**config.mk**
```make
export PLATFORM = ihp-sg13g2
export DESIGN_NAME = sbox_pipe_sched
export DESIGN_NICKNAME = d
export VERILOG_FILES = /design/src/rtl/sbox_pipe_sched.sv
export SDC_FILE = /design/constraint.sdc
export NUM_CORES = 1
export LEC_CHECK = 0
export ABC_AREA = 1
export BUFFER_PORTS_ARGS = -buffer_cell sg13g2_buf_4
export CORE_MARGIN = 24
export CORE_UTILIZATION = 31
export DETAILED_ROUTE_END_ITERATION = 10
export PLACE_DENSITY = 0.5
export SLEW_MARGIN = 20
export SYNTH_ARGS = -nofsm -noshare
export SYNTH_HDL_FRONTEND = slang
export SYNTH_SLANG_ARGS = --single-unit
```
**constraint.sdc**
```tcl
create_clock -name CLK -period 2.3 [get_ports CLK]
set_input_delay 0.345 -clock CLK [delete_from_list [all_inputs] [get_ports CLK]]
set_output_delay 0.345 -clock CLK [all_outputs]
set_load 0.01 [all_outputs]
```
**src/rtl/sbox_pipe_sched.sv**
```systemverilog
// Issue scheduler for the shared masked S-box: round-robin between the state-byte
// (ST) and key-schedule (KS) requesters, gated on PRNG masks, with a tag pipe for retirement.
module sbox_pipe_sched #(
  parameter int SBOX_LAT = 4,
  parameter int ST_BYTES = 16,
  parameter int KS_BYTES = 4
) (
  input  logic       CLK,
  input  logic       RST,
  input  logic       flush,
  input  logic       st_start,
  output logic       st_busy,
  output logic       st_done,
  input  logic       ks_start,
  output logic       ks_busy,
  output logic       ks_done,
  input  logic       rnd_valid,
  output logic       rnd_ready,
  output logic       sb_in_valid,
  output logic       sb_in_src,
  output logic [4:0] sb_in_idx,
  output logic       sb_out_valid,
  output logic       sb_out_src,
  output logic [4:0] sb_out_idx
);

  localparam int IW = $clog2(SBOX_LAT + 1);
  localparam logic [4:0] LAST_IDX [2] = '{5'(ST_BYTES - 1), 5'(KS_BYTES - 1)};

  typedef enum logic [1:0] {S_IDLE, S_ISSUE, S_DRAIN} src_state_e;

  // Index 0 is ST, index 1 is KS throughout.
  src_state_e    state_q [2];
  src_state_e    state_d [2];
  logic [4:0]    cnt_q   [2];
  logic [4:0]    cnt_d   [2];
  logic [IW-1:0] infl_q  [2];
  logic [IW-1:0] infl_d  [2];
  logic [1:0]    done_q, done_d;
  logic [1:0]    start, elig, gnt, retire;
  logic          rr_last_q, rr_last_d;

  logic          tag_v_q   [SBOX_LAT];
  logic          tag_src_q [SBOX_LAT];
  logic [4:0]    tag_idx_q [SBOX_LAT];

  assign start = {ks_start, st_start};

  // rr_last_q holds the source granted most recently; reset value ST makes KS win first.
  always_comb begin
    elig      = 2'b00;
    rr_last_d = rr_last_q;
    for (int s = 0; s < 2; s++) begin
      elig[s] = (state_q[s] == S_ISSUE) && rnd_valid && !flush;
    end
    gnt = elig;
    if (&elig) gnt = rr_last_q ? 2'b01 : 2'b10;
    if (|gnt) rr_last_d = gnt[1];
  end

  assign sb_in_valid = |gnt;
  assign rnd_ready   = |gnt;
  assign sb_in_src   = gnt[1];
  assign sb_in_idx   = gnt[1] ? cnt_q[1] : (gnt[0] ? cnt_q[0] : 5'd0);

  assign sb_out_valid = tag_v_q[SBOX_LAT-1];
  assign sb_out_src   = tag_src_q[SBOX_LAT-1];
  assign sb_out_idx   = tag_idx_q[SBOX_LAT-1];
  assign retire       = {sb_out_valid & sb_out_src, sb_out_valid & ~sb_out_src};

  assign st_busy = (state_q[0] != S_IDLE);
  assign ks_busy = (state_q[1] != S_IDLE);
  assign st_done = done_q[0];
  assign ks_done = done_q[1];

  always_comb begin
    done_d = 2'b00;
    for (int s = 0; s < 2; s++) begin
      state_d[s] = state_q[s];
      cnt_d[s]   = cnt_q[s];
      infl_d[s]  = infl_q[s] + IW'(gnt[s]) - IW'(retire[s]);
      case (state_q[s])
        S_IDLE: begin
          if (start[s]) begin
            state_d[s] = S_ISSUE;
            cnt_d[s]   = 5'd0;
          end
        end
        S_ISSUE: begin
          if (gnt[s]) begin
            cnt_d[s] = cnt_q[s] + 5'd1;
            if (cnt_q[s] == LAST_IDX[s]) state_d[s] = S_DRAIN;
          end
        end
        S_DRAIN: begin
          // Done is registered, so it lands the cycle after the final retire.
          if (infl_d[s] == '0) begin
            done_d[s]  = 1'b1;
            state_d[s] = S_IDLE;
          end
        end
        default: state_d[s] = S_IDLE;
      endcase
    end
  end

  always_ff @(posedge CLK or posedge RST) begin
    if (RST) begin
      for (int s = 0; s < 2; s++) begin
        state_q[s] <= S_IDLE;
        cnt_q[s]   <= 5'd0;
        infl_q[s]  <= '0;
      end
      done_q    <= 2'b00;
      rr_last_q <= 1'b0;
    end else if (flush) begin
      for (int s = 0; s < 2; s++) begin
        state_q[s] <= S_IDLE;
        cnt_q[s]   <= 5'd0;
        infl_q[s]  <= '0;
      end
      done_q    <= 2'b00;
      rr_last_q <= 1'b0;
    end else begin
      for (int s = 0; s < 2; s++) begin
        state_q[s] <= state_d[s];
        cnt_q[s]   <= cnt_d[s];
        infl_q[s]  <= infl_d[s];
      end
      done_q    <= done_d;
      rr_last_q <= rr_last_d;
    end
  end

  always_ff @(posedge CLK or posedge RST) begin
    if (RST) begin
      for (int i = 0; i < SBOX_LAT; i++) begin
        tag_v_q[i]   <= 1'b0;
        tag_src_q[i] <= 1'b0;
        tag_idx_q[i] <= 5'd0;
      end
    end else if (flush) begin
      for (int i = 0; i < SBOX_LAT; i++) begin
        tag_v_q[i]   <= 1'b0;
        tag_src_q[i] <= 1'b0;
        tag_idx_q[i] <= 5'd0;
      end
    end else begin
      tag_v_q[0]   <= sb_in_valid;
      tag_src_q[0] <= sb_in_src;
      tag_idx_q[0] <= sb_in_idx;
      for (int i = 1; i < SBOX_LAT; i++) begin
        tag_v_q[i]   <= tag_v_q[i-1];
        tag_src_q[i] <= tag_src_q[i-1];
        tag_idx_q[i] <= tag_idx_q[i-1];
      end
    end
  end

endmodule

```
Word-level counts from Yosys, hierarchy flattened:

Cells that the tools add are included.

* flip-flop bits (word level): 51
* input port bits: 6
* output and inout bits: 19
* logic and storage cells: 96

* add/subtract/negate cells: 6
* eq/ne operators: 14
* mux-type cells: 33
* bitwise logic cells: 3
* reductions and logical operators: 20

Operator list (count)
* 2-to-1 mux 5 bit: 6
* 2-to-1 mux 2 bit: 11
* 2-to-1 mux 20 bit: 1
* case mux 5 bit (2 select lines): 2
* != test 3 bit, second input constant: 6
* 2-to-1 mux 4 bit: 3
* case mux 2 bit (3 select lines): 2
* adder 5 x 1 -> 5 bit, second input constant: 2
* 2-to-1 mux 10 bit: 1
* AND reduction 4 bit: 2
* adder 3 x 1 -> 3 bit: 2
* zero test 3 bit: 2
* 2-to-1 mux 1 bit: 6
* 2-to-1 mux 6 bit: 1
* != test 3 x 2 -> 1 bit, second input constant: 2
* AND reduction 3 bit: 2
* nonzero test 2 bit: 3
* nonzero test 3 bit: 2
* subtractor 3 x 1 -> 3 bit: 2
* == test 5 x 2 -> 1 bit, second input constant: 1
* == test 5 x 4 -> 1 bit, second input constant: 1
* == test 2 x 1 -> 1 bit, second input constant: 2
* == test 2 bit, second input constant: 2
* logical AND 1 bit: 4
* 6 further kinds: 8

Logic depth before layout (Yosys ltp):

Gate-level depths: netlist of run 1.

* word-level depth: 11
* gate-level depth with buffers: 15

Worst setup path before layout of run 1:

Ideal clock, no wire load.

* path kind: input to register
* start point: in flush
* end point: reg state_q[2] in the netlist's numbering
* library setup time: 0.117 ns
* arrival: 1.230 ns
* data required time: 2.183 ns
* slack: 0.952 ns
* stages: 11
* path buffers: 0
* path through: nor3_2 -> nand2_2 -> nand2_2 -> nand2b_2 -> xnor2_1 -> xor2_1 -> nor2b_1 -> nand2_2 -> nand2_2 -> nand3_1 -> nand2_1

* word-level cells in the longest chain between the ends: 9

Ends and longest elaborated chain
* start, declared: line 10 `input logic flush,`
* zero test 1 bit: line 54 `elig[s] = (state_q[s] == S_ISSUE) && rnd_valid && !flush;`
* logical AND 1 bit: line 54
* AND reduction 2 bit: line 57 `if (&elig) gnt = rr_last_q ? 2'b01 : 2'b10;`
* 2-to-1 mux 2 bit: line 57
* adder 3 x 1 -> 3 bit: line 81 `infl_d[s] = infl_q[s] + IW'(gnt[s]) - IW'(retire[s]);`
* subtractor 3 x 1 -> 3 bit: line 81
* zero test 3 bit: line 97 `if (infl_d[s] == '0) begin`
* != test 3 bit (no source line)
* AND reduction 4 bit (no source line)
* end signal, assigned by index: line 126 `state_q[s] <= state_d[s];`
* end, declared: line 33 `src_state_e state_q [2];`

Parallel ways exist; a longest one is shown, timed or not.
A chain may end at the register's enable or synchronous reset.

Worst setup path after layout of run 1:

* start point: in flush
* end point: out sb_in_idx[0]

* word-level cells in the longest chain between the ends: 6

Ends and longest elaborated chain
* zero test 1 bit *: line 54
* logical AND 1 bit: line 54
* AND reduction 2 bit: line 57
* 2-to-1 mux 2 bit *: line 57
* 2-to-1 mux 5 bit: line 64 `assign sb_in_idx = gnt[1] ? cnt_q[1] : (gnt[0] ? cnt_q[0] : 5'd0);`
* 2-to-1 mux 5 bit *: line 64
* end, declared: line 21 `output logic [4:0] sb_in_idx,`

Mark *: on every way between the ends. The rest lies on a longest branch, timed or not.

==> impl_metrics.tcl, run 1 <==
set metrics [dict create \
    run_status "finished clean" \
    fin_skew_ns 0.00834 \
    irDropWorstVdd_mv 4.01 \
    yosys.area_share.simple_pct 24.7 \
    core_um2 12600 \
    finalHoldViolCount 0 \
    cts-root-buf "buf_4" \
    postLayoutCoreUtil_pct 36.9 \
    cts.sinks 51 \
    ioPinCount 25 \
    critical_path.cell_chain "buf_4 > buf_1 > nor2_1 > nand2_2 > nor2_2 > nand2_2 > inv_1 > nand2_1 > o21ai_1 > buf_4" \
    numCtsBuffers 9 \
    cts_resized 0 \
    grt_pass1_wl_um 10100 \
    antenna_found_initial 0 \
    slew_viol_final 0 \
    area.growth.synth_to_final_pct 13.6 \
    final-seq-area_um2 2500 \
    synth_top_cell_area_share_pct 61.2 \
    grt_max_degree 9 \
    power.density_nw_per_um2 434 \
    slew_headroom_pct 90.4 \
    dr_total_vias 1495 \
    synth_seq_cells 51 \
    grt.overflow.total 0 \
    endpoint_kind "primary output" \
    p_leak_nw 514 \
    rsz0062_at_grt "false" \
    drive_gt1_share_pct 21.0 \
    yosys_warnings 1 \
    critical_path.slowest_cell "buf_1" \
    drc 0 \
    num_tap_cells 0 \
    cp.arrival_ns 1.38 \
    period_share_pct 75.2 \
    placementRows 29 \
    wire_per_inst_um 21.8 \
    synth.distinct_cells 24 \
    cts_hold_buf 0 \
    critPathLaunchType "primary input" \
    synthesis.area_um2 4080 \
    antenna_cells 0 \
    synth_seq_area_share_pct 61.2 \
    drtAntennaViolNets 0 \
    avgSynthCellArea_um2 17.3 \
    synth_compound_area_share_pct 5.55 \
    vias_per_cell 5.32 \
    n_fill_cell 811 \
    cts_setup_buffers 0 \
    synth_comb_area_leader "simple AND/OR/NAND/NOR gates" \
    grt_pass1_vias 1637 \
    maxCapViolCount 0 \
    die_h_um 163 \
    clk_pin_slew_ns 0.05 \
    finalNetCount 284 \
    cts_tree "done" \
    fmax_mhz 578 \
    synth_mux_area_share_pct 0 \
    dp_hpwl_um 4810 \
    worstMarginPinSlew_ns 0.241 \
    synth_nets 242 \
    place.gp.congestion 0.490 \
    finalSetupTns_ns 0 \
    drtIter0Drc 47 \
    crit_type "primary input to primary output" \
    required_ns 1.96 \
    yosysTopAreaCell "dfrbpq_1" \
    fin_crit_ns 1.73 \
    finalSetupViolCount 0 \
    drt_first_pass_iters 4 \
    drv_fanout 0 \
    cts_max_level 3 \
    critPathMaxStageDelay_ns 0.15 \
    min_path_type "flip-flop to flip-flop" \
    groute.usage.overall_pct 3.50 \
    multiInputGateArea_um2 1340 \
    start_util_pct 32.5 \
    ys.flop_type "dfrbpq_1" \
    critPathBufInv 4 \
    portBuffers 24 \
    synthTopCellsByArea "dfrbpq_1, nor2b_1, nand2_1" \
    clock_latency_ns 0.23 \
    dieArea_um2 26500 \
    clockBufferDepth 2 \
    cp_max_fo 8 \
    synth_xor_area_share_pct 2.49 \
    die_w_um 163 \
    wl_um 6120 \
    worst_path_dominant_cell_family "buffers and inverters" \
    syn_inst 236 \
]
[synthesized netlist by cell type, types with 2 or more instances]
master and instances:
buf_1 9, nand2_1 25, inv_1 29, nand2b_1 4
nor2_2 4, nor4_1 2, nand2_2 15, nor3_2 2
nor3_1 6, xnor2_1 6, a21oi_1 9, nand3_1 9
a22oi_1 2, nor2_1 17, nor2b_1 25, and2_1 2
o21ai_1 12, inv_2 2, dfrbpq_1 51
[cell families (layout without fill, tap and decap cells)]
family                 after synthesis  in the layout
flip-flops                          51             51
AND/OR/NAND/NOR                    113            113
buffers and inverters               41             86
XOR/XNOR                             7              7
AO/OA/AOI/OAI                       24             24
[worst paths after layout]
kind                                         startpoint                      end  slack [ns]  cells after the start
worst max-delay path                              flush             sb_in_idx[0]        0.57                     10
worst min-delay path            tag_idx_q[13]$_DFF_PP0_   tag_idx_q[8]$_DFF_PP0_        0.26                      1
worst max register to register   state_q[2]$_DFFE_PP0P_   state_q[0]$_DFFE_PP0P_        0.94                     14
worst min register to register  tag_idx_q[13]$_DFF_PP0_   tag_idx_q[8]$_DFF_PP0_        0.26                      1
max in group asynchronous                           RST  tag_idx_q[11]$_DFF_PP0_        1.40                      4
min in group asynchronous                           RST     tag_v_q[1]$_DFF_PP0_        0.45                      2
[registers in the layout, summed over array words and instances (netlist names)]
signal and flops:
sb_out_src 1, sb_out_valid 1, rr_last_q 1, tag_v_q 3
tag_idx_q 15, tag_src_q 3, cnt_q 10, sb_out_idx 5
state_q 4, done_q 2, infl_q 6
[worst register-to-register path, stage by stage (launching register included)]
cell and delay [ns]:
dfrbpq_1 0.23, inv_4 0.04, nor2_2 0.06, nand3_1 0.13
nand2_2 0.11, nand2_2 0.08, xnor2_1 0.12, nand2_1 0.09
nand2_1 0.05, nand2_1 0.05, nand2_1 0.06, nand2_2 0.06
nand2_2 0.05, nand3_1 0.08, nand2_1 0.05
[stage by stage]
step	hold slack (ns)	instance area [µm²]	worst slack (ns)	cells	power, W
after CTS	0.258	4640	0.553	281	0.00204
after detailed placement	0.248	4480	0.562	267	0.00170
after global placement	0.247	4480	0.605	267	0.00170
after floorplan	0.246	4080	0.855	236	0.00158
after global routing	0.270	4640	0.399	281	0.00211
final	0.258	4640	0.571	281	0.00202
[power breakdown]
group	internal (W)	switching [W]
logic	0.000125	0.000187
clock network	0.000151	0.000190
registers	0.00132	0.0000415
[metal layers]
layer	track usage [%]	routed length [µm]
Metal4	0	10
Metal2	8.32	3310
Metal5	0	0
Metal3	5.92	2790
[cell usage in the layout, fill, tap and decap left out]
cell type,instances
nor2b_1,25
nor4_1,2
buf_4,33
nor3_2,2
nand2b_1,4
and2_1,2
o21ai_1,12
buf_1,16
a22oi_1,2
nand2_2,15
xor2_1,1
nand2_1,25
inv_2,2
a21oi_2,1
nor2_1,17
inv_4,1
dfrbpq_1,51
nand3_1,9
nor2_2,4
xnor2_1,6
nor3_1,6
a21oi_1,9
nand4_1,1
nand2b_2,1
inv_1,34
[cell type report]
| type | count | share of cell area [%] |
|---|---|---|
| clock buffer | 9 | 2.81 |
| clock inverter | 5 | 0.586 |
| inverter | 32 | 3.95 |
| multi-input combinational | 144 | 28.8 |
| sequential | 51 | 53.8 |
| timing repair buffer | 40 | 10.0 |
(Power assumes the default switching activity.)
==> run 2, diff against run 1 <==
==> constraint.sdc (replaced) <==
create_clock -name CLK -period 1.8 [get_ports CLK]
set_input_delay 0.27 -clock CLK [delete_from_list [all_inputs] [get_ports CLK]]
set_output_delay 0.27 -clock CLK [all_outputs]
set_load 0.01 [all_outputs]
==> impl_metrics.tcl, run 2 (same netlist as run 1, synthesis figures left out) <==
set metrics [dict create \
    num_tap_cells 0 \
    power.density_nw_per_um2 557 \
    layout_common_cells "dfrbpq_1, inv_1, buf_4" \
    timing.rr.end "cnt_q[6]$_DFFE_PP0P_" \
    drtIter0Drc 41 \
    drtAntennaViolNets 0 \
    fin_cells 280 \
    rr_worst_depth 11 \
    clock_latency_ns 0.23 \
    holdPathEnd "tag_src_q[2]$_DFF_PP0_" \
    start_util_pct 32.5 \
    placementRows 29 \
    postLayoutCoreUtil_pct 36.8 \
    worstMarginPinSlew_ns 0.256 \
    die_h_um 163 \
    drc 0 \
    dp_hpwl_um 4940 \
    wire_per_inst_um 22.6 \
    cts_hold_buf 0 \
    die_w_um 163 \
    finalNetCount 283 \
    endpoint_kind "primary output" \
    rsz0062_at_grt "false" \
    finalSetupViolCount 0 \
    groute.usage.overall_pct 3.50 \
    cts-root-buf "buf_4" \
    rr_startpoint "state_q[2]$_DFFE_PP0P_" \
    min_path_type "primary input to flip-flop" \
    grt_pass1_vias 1580 \
    worst_path_dominant_cell_family "buffers and inverters" \
    hold_path_depth 2 \
    dp_slack_ns 0.293 \
    portBuffers 24 \
    holdCritStartpoint "flush" \
    cp.arrival_ns 1.29 \
    cts_max_level 3 \
    largest_register_ffs 15 \
    drt_first_pass_iters 4 \
    crit_path_start "state_q[2]$_DFFE_PP0P_" \
    slew_viol_final 0 \
    critPathLaunchType "flip-flop" \
    critPathBufInv 3 \
    irDropWorstVdd_mv 4.56 \
    dieArea_um2 26500 \
    cp_max_fo 8 \
    required_ns 1.53 \
    antenna_found_initial 0 \
    clockBufferDepth 2 \
    rrSetupSlack_ns 0.40 \
    numCtsBuffers 9 \
    p_leak_nw 518 \
    finalSetupTns_ns 0 \
    clk_pin_slew_ns 0.05 \
    fin_skew_ns 0.00639 \
    critical_path.slowest_cell "dfrbpq_1" \
    fin_crit_ns 1.56 \
    slew_headroom_pct 89.8 \
    final_common_cell "dfrbpq_1" \
    setup_slack_ns 0.244 \
    fmax_mhz 643 \
    cts_setup_buffers 0 \
    top_register "tag_idx_q" \
    vias_per_cell 5.53 \
    cts_tree "done" \
    critPathMaxStageDelay_ns 0.24 \
    ioPinCount 25 \
    wl_um 6330 \
    finalHoldViolCount 0 \
    dr_total_vias 1548 \
    core_um2 12600 \
    period_share_pct 86.4 \
    largestRegisters "tag_idx_q x15, cnt_q x10, infl_q x6" \
    cts_resized 0 \
    placed_cells 266 \
    area.growth.synth_to_final_pct 13.5 \
    critical_path.cell_chain "inv_4 > nor2_2 > nand2_2 > nor2_2 > nand2_2 > buf_1 > o21ai_1 > buf_4" \
    place.gp.congestion 0.489 \
    maxCapViolCount 0 \
    run_status "finished clean" \
    total_power_w 0.00258 \
    grt.overflow.total 0 \
    grt_pass1_wl_um 9990 \
    cts.sinks 51 \
    crit_type "flip-flop to primary output" \
    antenna_cells 0 \
    drive_gt1_share_pct 21.1 \
    drv_fanout 0 \
    grt_max_degree 9 \
]
==> run 2: cell types whose count changed in the layout (fill, tap and decap cells not counted) <==
| cell | before | now |
|---|---|---|
| buf_1 | 16 | 15 |
==> run 2: area by class of cell <==
class | count | area [µm²]
Fill cell | 796 | 7940
Inverter | 32 | 183
Clock inverter | 5 | 27.2
Clock buffer | 9 | 131
Sequential cell | 51 | 2500
Timing Repair Buffer | 39 | 457
Multi-Input combinational cell | 144 | 1340
==> run 2: per-layer routing <==
metal	wire length, µm	vias to the layer above	GRT usage [%]
Metal5	0	-	0
Metal4	70	0	0
Metal3	2940	18	5.93
Metal2	3310	666	8.30
Metal1	-	864	-
==> run 2: worst max path at each step <==
stage | cells past startpoint | slack (ns) | end
after floorplan | 1 | 0.43 | cnt_q[0]$_DFFE_PP0P_
after global placement | 16 | 0.33 | state_q[0]$_DFFE_PP0P_
after global routing | 8 | 0.10 | sb_in_idx[2]
after detailed placement | 16 | 0.29 | state_q[0]$_DFFE_PP0P_
final | 8 | 0.24 | sb_in_idx[1]
after CTS | 8 | 0.22 | sb_in_idx[4]
==> run 2: power by group <==
| group | internal [W] | total (W) | switching, W |
|---|---|---|---|
| Combinational | 0.000159 | 0.000400 | 0.000241 |
| Clock | 0.000193 | 0.000437 | 0.000244 |
| Sequential | 0.00169 | 0.00174 | 0.0000541 |
==> run 2: worst reg2reg max path, stage by stage, from the launching register on <==
cell and delay [ns]:
dfrbpq_1 0.24, inv_4 0.04, nor2_2 0.06, nand2_2 0.10, nor2_2 0.08, nand2_2 0.06, buf_1 0.15, a22oi_1 0.17
nand2_1 0.15, nor2_1 0.11, inv_1 0.05, a21oi_1 0.06
==> run 2: stage by stage <==
| stage | hold slack, ns | cell area (µm²) |
|---|---|---|
| floorplan | 0.246 | 4080 |
| detailed placement | 0.249 | 4480 |
| global route | 0.163 | 4630 |
| global placement | 0.247 | 4480 |
| CTS | 0.174 | 4630 |
| finish | 0.188 | 4630 |
==> run 3, diff against run 2 <==
==> constraint.sdc (replaced) <==
create_clock -name CLK -period 1.8 [get_ports CLK]
set_input_delay 0.27 -clock CLK [delete_from_list [all_inputs] [get_ports CLK]]
set_output_delay 0.27 -clock CLK [all_outputs]
set_load 0.02 [all_outputs]
==> impl_metrics.tcl, run 3 (same netlist as run 1, synthesis figures left out) <==
set metrics [dict create \
    fmax_mhz 643 \
    dr_total_vias 1543 \
    ioPinCount 25 \
    cts_resized 0 \
    dieArea_um2 26500 \
    grt_pass1_vias 1654 \
    dp_hpwl_um 4860 \
    maxCapViolCount 0 \
    critical_path.slowest_cell "dfrbpq_1" \
    die_h_um 163 \
    final_common_cell "dfrbpq_1" \
    cts_tree "done" \
    antenna_found_initial 0 \
    cts_setup_buffers 0 \
    min_path_type "primary input to flip-flop" \
    clock_latency_ns 0.23 \
    clockBufferDepth 2 \
    required_ns 1.53 \
    vias_per_cell 5.51 \
    finalHoldViolCount 0 \
    cp.depth 8 \
    place.gp.congestion 0.488 \
    worst_path_dominant_cell_family "buffers and inverters" \
    grt_pass1_wl_um 10000 \
    cp.arrival_ns 1.28 \
    antenna_cells 0 \
    cts_max_level 3 \
    critPathMaxStageDelay_ns 0.23 \
    critPathLaunchType "flip-flop" \
    grt_max_degree 9 \
    wire_per_inst_um 22.0 \
    largest_register_ffs 15 \
    rsz0062_at_grt "false" \
    numCtsBuffers 9 \
    top_register "tag_idx_q" \
    crit_type "flip-flop to primary output" \
    slew_headroom_pct 90.3 \
    drtAntennaViolNets 0 \
    drv_fanout 0 \
    fin_crit_ns 1.55 \
    critPathBufInv 3 \
    clk_pin_slew_ns 0.05 \
    multiInputGateArea_um2 1340 \
    drtIter0Drc 64 \
    core_um2 12600 \
    placementRows 29 \
    cts.sinks 51 \
    run_status "finished clean" \
    critical_path.cell_chain "inv_4 > nor2_2 > nand2_2 > nor2_2 > nand2_2 > buf_1 > o21ai_1 > buf_4" \
    area.growth.synth_to_final_pct 13.5 \
    rr_startpoint "state_q[2]$_DFFE_PP0P_" \
    placed_cells 266 \
    num_tap_cells 0 \
    finalSetupViolCount 0 \
    portBuffers 24 \
    largestRegisters "tag_idx_q x15, cnt_q x10, infl_q x6" \
    drt_first_pass_iters 4 \
    irDropWorstVdd_mv 5.05 \
    drive_gt1_share_pct 21.1 \
    crit_path_start "state_q[2]$_DFFE_PP0P_" \
    timing.rr.end "state_q[0]$_DFFE_PP0P_" \
    cts-root-buf "buf_4" \
    wl_um 6170 \
    cp_max_fo 8 \
    power.density_nw_per_um2 560 \
    drc 0 \
    p_leak_nw 518 \
    final-seq-area_um2 2500 \
    groute.usage.overall_pct 3.45 \
    fin_cells 280 \
    endpoint_kind "primary output" \
    layout_common_cells "dfrbpq_1, inv_1, buf_4" \
    slew_viol_final 0 \
    die_w_um 163 \
    fin_skew_ns 0.00855 \
    start_util_pct 32.5 \
    cts_hold_buf 0 \
    hold_ws_ns 0.193 \
    period_share_pct 86.4 \
    rr_worst_depth 14 \
    crit_path_end "sb_in_idx[4]" \
    finalSetupTns_ns 0 \
    worstMarginPinSlew_ns 0.244 \
    rrSetupSlack_ns 0.46 \
    finalNetCount 283 \
    grt.overflow.total 0 \
    n_fill_cell 787 \
]
## run 3: cell counts in the layout (fill, tap and decap cells not counted)
No cell type changed its count.
## run 3: metrics by stage
stage | setup slack (ns) | utilization (%) | instance area (µm²) | total power, W
floorplan | 0.430 | - | 4080 | 0.00204
global route | 0.0713 | 36.8 | 4630 | 0.00272
global placement | 0.321 | 35.6 | 4480 | 0.00218
detailed placement | 0.310 | 35.6 | 4480 | 0.00218
CTS | 0.207 | 36.8 | 4630 | 0.00262
finish | 0.245 | 36.8 | 4630 | 0.00260
## run 3: worst min-delay path by stage
| stage | start | end | cells after the start |
|---|---|---|---|
| 3_5_place_dp | tag_idx_q[7]$_DFF_PP0_ | sb_out_idx[2]$_DFF_PP0_ | 1 |
| 4_1_cts | flush | tag_src_q[2]$_DFF_PP0_ | 2 |
| 3_3_place_gp | tag_idx_q[7]$_DFF_PP0_ | sb_out_idx[2]$_DFF_PP0_ | 1 |
| 2_1_floorplan | tag_idx_q[5]$_DFF_PP0_ | sb_out_idx[0]$_DFF_PP0_ | 1 |
| 6_report | flush | tag_src_q[2]$_DFF_PP0_ | 2 |
| 5_1_grt | flush | tag_src_q[2]$_DFF_PP0_ | 2 |
## run 3: power breakdown
part | internal [W] | switching, W | total, W
registers | 0.00169 | 0.0000524 | 0.00174
logic | 0.000159 | 0.000255 | 0.000414
clock network | 0.000193 | 0.000248 | 0.000441
total | 0.00204 | 0.000555 | 0.00260
## run 3: cell type report
class,count,area share (%)
multi-input combinational,144,28.9
clock inverter,5,0.587
timing repair buffer,39,9.87
inverter,32,3.95
sequential,51,53.9
clock buffer,9,2.82
## run 3: routing by layer
| metal | vias to the layer above | global-route usage [%] | wire [µm] |
|---|---|---|---|
| Metal3 | 23 | 6.06 | 2860 |
| Metal4 | 0 | 0 | 123 |
| Metal1 | 863 | - | - |
| Metal5 | - | 0 | 0 |
| Metal2 | 657 | 7.94 | 3190 |
